File: src/rtl/mc6502_pkg.sv
// mc6502_pkg: shared definitions for the 6502 shift/rotate sequencer.
//   - op encoding: bit1 = right, bit0 = rotate
//   - sequencer state enum
//   - bus direction constants for o_rw
package mc6502_pkg;

  localparam logic [1:0] OP_ASL = 2'b00;
  localparam logic [1:0] OP_ROL = 2'b01;
  localparam logic [1:0] OP_LSR = 2'b10;
  localparam logic [1:0] OP_ROR = 2'b11;

  localparam logic RW_READ  = 1'b1;
  localparam logic RW_WRITE = 1'b0;

  typedef enum logic [1:0] {
    ST_IDLE   = 2'd0,
    ST_READ   = 2'd1,
    ST_DWRITE = 2'd2,
    ST_WRITE  = 2'd3
  } state_e;

endpackage

File: src/rtl/MC6502Shifter.sv
// MC6502Shifter: combinational 8-bit shift/rotate unit.
//   i_rotate  1  shift i_c in instead of 0
//   i_right   1  shift direction (1 = right)
//   i_c       1  carry-in
//   i_data    8  operand
//   o_data    8  shifted value
//   o_n/o_z/o_c  result flags (carry = bit shifted out)
module MC6502Shifter (
  input  logic       i_rotate,
  input  logic       i_right,
  input  logic       i_c,
  input  logic [7:0] i_data,
  output logic [7:0] o_data,
  output logic       o_n,
  output logic       o_z,
  output logic       o_c
);

  logic fill;

  always_comb begin
    fill = i_rotate & i_c;
    if (i_right) begin
      o_data = {fill, i_data[7:1]};
      o_c    = i_data[0];
    end else begin
      o_data = {i_data[6:0], fill};
      o_c    = i_data[7];
    end
    o_n = o_data[7];
    o_z = (o_data == 8'h00);
  end

endmodule

File: src/rtl/mc6502_shift_sequencer.sv
// mc6502_shift_sequencer: runs ASL/ROL/LSR/ROR in accumulator form (no bus
// cycles, 1-cycle latency) or read-modify-write form (read, dummy write of
// the original value, final write of the result).
//   clk, rst_x        clock, async active-low reset
//   i_start, i_op, i_acc, i_a, i_addr, i_c   request (sampled in IDLE)
//   i_rdy, i_rdata    bus ready (stalls reads only) and read data
//   o_addr, o_rw, o_wdata   bus address, direction (1 = read), write data
//   o_busy            high in READ/DWRITE/WRITE
//   o_done            one-cycle completion pulse
//   o_result, o_n, o_z, o_c  result and flags, held until next completion
module mc6502_shift_sequencer
  import mc6502_pkg::*;
(
  input  logic        clk,
  input  logic        rst_x,
  input  logic        i_start,
  input  logic [1:0]  i_op,
  input  logic        i_acc,
  input  logic [7:0]  i_a,
  input  logic [15:0] i_addr,
  input  logic        i_c,
  input  logic        i_rdy,
  input  logic [7:0]  i_rdata,
  output logic [15:0] o_addr,
  output logic        o_rw,
  output logic [7:0]  o_wdata,
  output logic        o_busy,
  output logic        o_done,
  output logic [7:0]  o_result,
  output logic        o_n,
  output logic        o_z,
  output logic        o_c
);

  state_e      state_q;
  logic [15:0] addr_q;
  logic [7:0]  operand_q;
  logic [1:0]  op_q;
  logic        c_q;
  logic        rw_q;
  logic [7:0]  wdata_q;
  logic        done_q;
  logic [7:0]  result_q;
  logic        n_q, z_q, cf_q;

  logic        idle;
  logic [7:0]  sh_in;
  logic [1:0]  sh_op;
  logic        sh_cin;
  logic [7:0]  sh_out;
  logic        sh_n, sh_z, sh_c;

  // In IDLE the shifter sees the live request (accumulator form completes
  // from it directly); otherwise it works on the latched memory operand.
  assign idle   = (state_q == ST_IDLE);
  assign sh_in  = idle ? i_a  : operand_q;
  assign sh_op  = idle ? i_op : op_q;
  assign sh_cin = idle ? i_c  : c_q;

  MC6502Shifter u_shifter (
    .i_rotate (sh_op[0]),
    .i_right  (sh_op[1]),
    .i_c      (sh_cin),
    .i_data   (sh_in),
    .o_data   (sh_out),
    .o_n      (sh_n),
    .o_z      (sh_z),
    .o_c      (sh_c)
  );

  always_ff @(posedge clk or negedge rst_x) begin
    if (!rst_x) begin
      state_q   <= ST_IDLE;
      addr_q    <= '0;
      operand_q <= '0;
      op_q      <= '0;
      c_q       <= 1'b0;
      rw_q      <= RW_READ;
      wdata_q   <= '0;
      done_q    <= 1'b0;
      result_q  <= '0;
      n_q       <= 1'b0;
      z_q       <= 1'b0;
      cf_q      <= 1'b0;
    end else begin
      done_q <= 1'b0;
      case (state_q)
        ST_IDLE: begin
          if (i_start) begin
            if (i_acc) begin
              result_q <= sh_out;
              n_q      <= sh_n;
              z_q      <= sh_z;
              cf_q     <= sh_c;
              done_q   <= 1'b1;
            end else begin
              addr_q  <= i_addr;
              op_q    <= i_op;
              c_q     <= i_c;
              rw_q    <= RW_READ;
              state_q <= ST_READ;
            end
          end
        end
        ST_READ: begin
          if (i_rdy) begin
            // Dummy write puts the unmodified value back on the bus.
            operand_q <= i_rdata;
            wdata_q   <= i_rdata;
            rw_q      <= RW_WRITE;
            state_q   <= ST_DWRITE;
          end
        end
        ST_DWRITE: begin
          wdata_q <= sh_out;
          state_q <= ST_WRITE;
        end
        ST_WRITE: begin
          result_q <= sh_out;
          n_q      <= sh_n;
          z_q      <= sh_z;
          cf_q     <= sh_c;
          done_q   <= 1'b1;
          rw_q     <= RW_READ;
          state_q  <= ST_IDLE;
        end
        default: state_q <= ST_IDLE;
      endcase
    end
  end

  assign o_addr   = addr_q;
  assign o_rw     = rw_q;
  assign o_wdata  = wdata_q;
  assign o_busy   = !idle;
  assign o_done   = done_q;
  assign o_result = result_q;
  assign o_n      = n_q;
  assign o_z      = z_q;
  assign o_c      = cf_q;

endmodule

File: config.mk
export PLATFORM = ihp-sg13g2
export DESIGN_NAME = mc6502_shift_sequencer
export DESIGN_NICKNAME = d
export VERILOG_FILES = /design/src/rtl/mc6502_pkg.sv /design/src/rtl/MC6502Shifter.sv /design/src/rtl/mc6502_shift_sequencer.sv
export SDC_FILE = /design/constraint.sdc
export NUM_CORES = 1
export LEC_CHECK = 0
export BUFFER_PORTS_ARGS = -buffer_cell sg13g2_buf_2
export CAP_MARGIN = 20
export CORE_MARGIN = 18
export CORE_UTILIZATION = 35
export CTS_CLUSTER_DIAMETER = 80
export DETAILED_ROUTE_END_ITERATION = 16
export SLEW_MARGIN = 5
export SYNTH_ARGS = -nofsm -noshare
export SYNTH_HDL_FRONTEND = slang
export SYNTH_HIERARCHICAL = 1
export SYNTH_SLANG_ARGS = --single-unit
File: constraint.sdc
create_clock -name clk -period 1.4 [get_ports clk]
set_input_delay 0 -clock clk [delete_from_list [all_inputs] [get_ports clk]]
set_output_delay 0 -clock clk [all_outputs]
set_load 0.05 [all_outputs]
---- After elaboration in Yosys (flattened, before gate mapping) ----
Index checks and enable logic that the tools add are counted.
word-level totals
  memories ................................ 0
  ROM bits ................................ 0
  memory bits (writable) .................. 0
  output and inout bits ................... 38
  word-level logic and storage cells ...... 63
  bits in latches ......................... 0
  flip-flop bits (word level) ............. 50
operators by class
  bitwise operators ....................... 2
  shifts and indexed selects .............. 0
  multipliers ............................. 0
  mux-type cells .......................... 30
  eq/ne operators ......................... 7
  divide/modulo/power cells ............... 0
  add/sub/neg operators ................... 0
  reduce and logical (&&, ||, !) cells .... 12
  order comparisons ....................... 0
operators with widths
  cell                                                 count
  2-to-1 mux 8 bit                                     5
  one-hot mux 8 bit (2 select lines)                   2
  2-to-1 mux 1 bit                                     13
  AND reduction 3 bit                                  3
  logical NOT 8 bit                                    1
  2-to-1 mux 2 bit                                     4
  inequality test 2 bit, second input constant         4
  one-hot mux 1 bit (2 select lines)                   4
  one-hot mux 2 bit (4 select lines)                   1
  equality test 2 bit, second input constant           2
  AND reduction 2 bit                                  2
  AND reduction 4 bit                                  1
  nonzero test 2 bit                                   2
  one-hot mux 1 bit (3 select lines)                   1
  nonzero test 3 bit                                   1
  equality test 2 x 1 -> 1 bit, second input constant  1
  logical NOT 2 bit                                    1
  bitwise AND 1 bit                                    1
  logical NOT 1 bit                                    1
  NOT 1 bit                                            1

---- Depth between registers and ports, before layout ----
  depth in word-level cells ............... 8
  depth in mapped cells ................... 9

---- Modules after synthesis ----
Netlist, hierarchy kept.
modules (own cells, without submodules)
  module                  cells each  sequential area each (sq um)  area each (sq um)  times used
  mc6502_shift_sequencer  174         2449.4                        4443.5             1
  MC6502Shifter           19          0.0                           243.1              1

---- Least setup slack after synthesis ----
OpenSTA, ideal clock, no wires.
  path type ............................... flip-flop to flip-flop
  start ................................... register state_q[0]
  end ..................................... register z_q (netlist: o_z)
  data arrival time ....................... 1303 ps
  cell stages (with the launch flop) ...... 10
  required time ........................... 1282 ps
  path buffers ............................ 2
  library setup time ...................... 118 ps
  setup slack ............................. -20 ps
  cells stage by stage .................... dfrbpq_1 > buf_2 > nor2_2 > buf_2 > mux2_1 > mux2_1 > nor4_2 > and4_1 > mux2_1 > mux2_1
RTL lines
  what                                  RTL line                       text
  start, declared                       mc6502_shift_sequencer.sv:35   state_e state_q;
  start signal, assigned                mc6502_shift_sequencer.sv:73   state_q <= ST_IDLE;
  start signal, assigned                mc6502_shift_sequencer.sv:101  state_q <= ST_READ;
  start signal, assigned                mc6502_shift_sequencer.sv:111  state_q <= ST_DWRITE;
  logical NOT 2 bit *                   mc6502_shift_sequencer.sv:55   assign idle = (state_q == ST_IDLE);
  2-to-1 mux 8 bit *                    mc6502_shift_sequencer.sv:56   assign sh_in = idle ? i_a : operand_q;
  net sh_in[2]                          mc6502_shift_sequencer.sv:47   logic [7:0] sh_in;
  2-to-1 mux 8 bit *                    MC6502Shifter.sv:23            if (i_right) begin
  net sh_out[1]                         mc6502_shift_sequencer.sv:50   logic [7:0] sh_out;
  logical NOT 8 bit *                   MC6502Shifter.sv:31            o_z = (o_data == 8'h00);
  net sh_z                              mc6502_shift_sequencer.sv:51   logic sh_n, sh_z, sh_c;
  2-to-1 mux 1 bit                      mc6502_shift_sequencer.sv:90   if (i_acc) begin
  2-to-1 mux 1 bit                      mc6502_shift_sequencer.sv:89   if (i_start) begin
  one-hot mux 1 bit (2 select lines) *  mc6502_shift_sequencer.sv:87   case (state_q)
  end signal, assigned                  mc6502_shift_sequencer.sv:93   z_q <= sh_z;
  end signal, assigned                  mc6502_shift_sequencer.sv:121  z_q <= sh_z;
  end, declared                         mc6502_shift_sequencer.sv:44   logic n_q, z_q, cf_q;
The timed path passes the listed nets; every way through them passes the cells marked *. The select of a mux whose other input is x is not followed.
A chain may end at the register's enable or synchronous reset.

---- Final worst setup path ----
Ends and elaborated chain as after synthesis.

==> results by stage <==
STA:
- The highest clock rate is 0.776 GHz.
- The worst hold margin is 0.0574 ns.
- In this run the tightest slew margin relative to its limit is 82.9%.
- The maximum clock skew at final layout is 0.00679 ns.
- For the finished layout, the period the worst path requires is 1.29 ns.
- The number of pins with negative max-slew slack in the final report is 0.
- The worst-case setup margin in the final layout is 0.111 ns.
- For the pin with the worst max-slew slack, the measured transition is 0.429 ns.
- The final setup violation count is 0.
- The final-layout setup total negative slack is 0 ns.
- The final critical path takes up 92.1% of the cycle.
- The hold violation total from the final report is 0.
- The number of max-fanout violations in the final report is 0.
- Setup repair after global routing left no endpoint under its margin.

Layout:
- The net count of the finished layout is 363.
- Compared with the post-synthesis result, the final layout area differs by 30.6%.
- Of the cells placed in the final design, the portion with a size suffix greater than 1 is 28.7%.
- The final design area excluding fillers is 6120 um2.
- 0 antenna diodes ended up in the layout.
- The multi-input combinational cells in the finished layout cover a total of 2080 um2.
- The number of fill cells is 749.
- The storage element area is 2450 um2.
- At the end of the flow the core is filled with cells to 46.8%.
- The finished layout holds 327 standard cells, fillers aside.

Routing:
- Dividing the detail-routed wire length by the instance count gives 29.3 um.
- The sum of routed wire segments on Metal2 is 5080 um.
- The number of vias in the routed layout is 1,827.
- The final antenna-violating net count is 0.
- The DRC violation total after the first TritonRoute iteration is 78.
- The routed design uses 4470 um of Metal3 wire.
- The topmost layer with routed signal wires is Metal4.
- The remaining design rule violation count is 0.
- In the detailed route, the total length drawn on Metal4 is 34 um.
- In the routed layout, each cell is associated on average with a via count of 5.59.
- The number of detailed-routing iterations run before antenna repair is 4.
- Summed over all layers, the routed wires come to 9590 um.

Floorplanning:
- The area of the die is 23,000 um2.
- The floorplan die width is 152 um.
- The number of primary I/O pins is 78.
- The number of tap instances is 0.
- The die is 152 um tall.
- The number of placement rows is 30.
- The floorplan step defined a core boundary enclosing 13,100 um2.
- Once the floorplan was initialized, standard cells occupied 35.9% of the core.

Pwr:
- The total power after layout is 7.36 mW.
- The combinational cell fraction of total power is 48.9%.
- The maximum vdd ir drop is 8160 uV.
- The leakage power is 479 nW.
- Summed over all nets, the switching power comes to 2.45 mW.
- The internal cell power is 4.90 mW.
- The share of total power consumed by net switching is 33.3%.
- The clock network burns 7.7% of the power.
- For this design the ratio of total power to cell area is 1200 nW/um2.
- The sequential power share is 43.4%.

Worst setup path:
- At the worst endpoint, the arrival time is 1.41 ns.
- STA classifies the critical path startpoint as a flip-flop.
- The data required time of the worst path is 1.52 ns.
- The launch point of the worst reg-to-reg path is state_q[0].
- The register-to-register setup slack is 0.11 ns.
- The critical path start-end classification is flip-flop to flip-flop.
- The number of cell instances on the worst register-to-register path is 8.
- The critical register-to-register path endpoint is o_z.
- The maximum fanout along the worst path is 6.
- STA classifies the critical path endpoint as a flip-flop.

Global routing:
- The total congestion overflow is 0.
- The global-route wire length before repair is 14,600 um.
- The number of antenna violations at the first check in global routing came to 0.
- For this run, the total global-route usage over all layers was measured as 5.71%.
- Entering global routing, the biggest net connects 9 pins.
- The number of global-route vias before repair is 2,062.

Synth:
- Each instance of the synthesized netlist takes up on average 24.3 um2.
- Sequential cells were found to cover 52.3% of the synthesized design area.
- The synthesized netlist occupies a cell area of 4690 um2.
- The flop and latch count out of synthesis is 50.
- Counting every instance in the synthesized netlist gives 193.
- The commonest cells after synthesis are 102 x sg13g2_mux2_1, 50 x sg13g2_dfrbpq_1, 7 x sg13g2_buf_1, 5 x sg13g2_buf_2, 5 x sg13g2_nand2_1.
- In the post-synthesis netlist, the biggest area contributors are sg13g2_dfrbpq_1 52%, sg13g2_mux2_1 39%, sg13g2_buf_1 1.1%.
- Counting distinct cell types in the post-synthesis netlist gives 20.
- The cell type with the largest total area after synthesis is sg13g2_dfrbpq_1.
- In this run the biggest area consumer among cell types represents 52.3% of the synthesized area.
- The warning count from the yosys run is 4.
- The cell with the most instances after synthesis is sg13g2_mux2_1.
- The synthesized net count is 233.
- For this run, the leading register cell type out of synthesis is sg13g2_dfrbpq_1.

Place:
- The HPWL after detailed placement is 7470 um.
- Before CTS, the worst setup slack after placement is 0.0780 ns.
- The number of buffers added on ports is 77.
- The placed cell count is 283.
- The placer's final routability congestion estimate is 0.522.
- The placed instances occupy a cell area of 5480 um2.

Min path:
- In this run the most critical hold path is launched from i_acc.
- The min-delay analysis places its worst path in the category input pin to flip-flop.
- For hold timing, the worst endpoint is state_q[0].
- Along the worst hold path, the cell count comes to 4.

Clocking:
- The root buffer cell is sg13g2_buf_4.
- The H-tree depth is 3.
- The number of buffers inserted to repair setup after CTS is 0.
- The TritonCTS sink count is 50.
- The TritonCTS buffer count is 9.
- TritonCTS built the clock tree.
- In this run the deepest clock path goes through 2 buffers.
- The clock edge transition at the registers on the reported setup and hold paths is 0.05 ns.
- The clock network latency to the later pin of the worst-skew pair is 0.23 ns.

Flow run:
- The number of maximum-capacitance violations is 0.

Run status:
- The run finished with clean final reports.
[metal layers]
metal | up-vias | global-route usage (%)
Metal4 | 0 | 0
Metal2 | 819 | 14.0
Metal5 | - | 0
Metal1 | 1000 | -
Metal3 | 8 | 9.36
[worst max-delay path, cell delays in order, from the launching register on]
cell and delay (ns):
sg13g2_dfrbpq_1 0.19, sg13g2_nor2_2 0.11, sg13g2_buf_8 0.11, sg13g2_mux2_1 0.16, sg13g2_mux2_1 0.14, sg13g2_nor4_2 0.09, sg13g2_and4_1 0.19, sg13g2_mux2_1 0.10
sg13g2_mux2_1 0.09
[area by class of cell]
cell class | instances | share of cell area (%)
clock buffer | 9 | 2.13
clock inverter | 6 | 0.534
inverter | 4 | 0.356
multi-input combinational | 125 | 34.0
sequential | 50 | 40.0
timing repair buffer | 133 | 22.9
[worst max-delay path by stage]
stage	cells after the start	slack (ns)	start	endpoint
after floorplan	9	0.005	state_q[0]	o_z
after global placement	5	0.11	state_q[1]	o_result[5]
after detailed placement	5	0.08	state_q[1]	o_wdata[5]
after CTS	5	0.08	state_q[1]	o_wdata[5]
after global routing	8	0.001	state_q[0]	o_z
final	8	0.11	state_q[0]	o_z
[registers in the layout, indices dropped and copies added (netlist names), 2 cells and up]
register / flops
state_q: 2
op_q: 2
o_addr: 16
o_wdata: 8
operand_q: 8
o_result: 8
[cells in the final DEF (no fill, tap or decap), types with 2 or more instances in the layout]
cell type / Yosys / final
sg13g2_o21ai_1: 4 / 4
sg13g2_inv_1: 4 / 10
sg13g2_nor3_1: 2 / 2
sg13g2_buf_2: 5 / 80
sg13g2_dfrbpq_1: 50 / 50
sg13g2_nor2b_1: 2 / 2
sg13g2_mux2_1: 102 / 102
sg13g2_buf_4: 1 / 11
sg13g2_dlygate4sd3_1: 0 / 29
sg13g2_buf_1: 7 / 21
sg13g2_nand2b_1: 2 / 2
sg13g2_nand2_1: 5 / 5
[kinds of logic (layout without fill, tap and decap cells)]
family,count (synthesis),after routing,synth area share [%]
AO/OA/AOI/OAI,5,5,1.05
buffers and inverters,18,152,3.33
AND/OR/NAND/NOR,18,18,3.87
flip-flops,50,50,52.3
multiplexers,102,102,39.5
[power by group through the flow]
stage	clock network (mW)	logic (mW)	registers [mW]
6_report	0.565	3.60	3.20
5_1_grt	0.642	3.84	3.27
4_1_cts	0.588	3.62	3.21
3_5_place_dp	0	3.56	3.23
3_3_place_gp	0	3.51	3.22
2_1_floorplan	0	1.93	3.97
[what timing repair did]
action                                  4_1_cts  5_1_grt
gates resized for setup                       0        2
hold endpoints to repair                     32        0
endpoints found under the setup margin        0        2
hold buffers                                 29        0
Note: power is estimated with default switching activity, not from simulation.
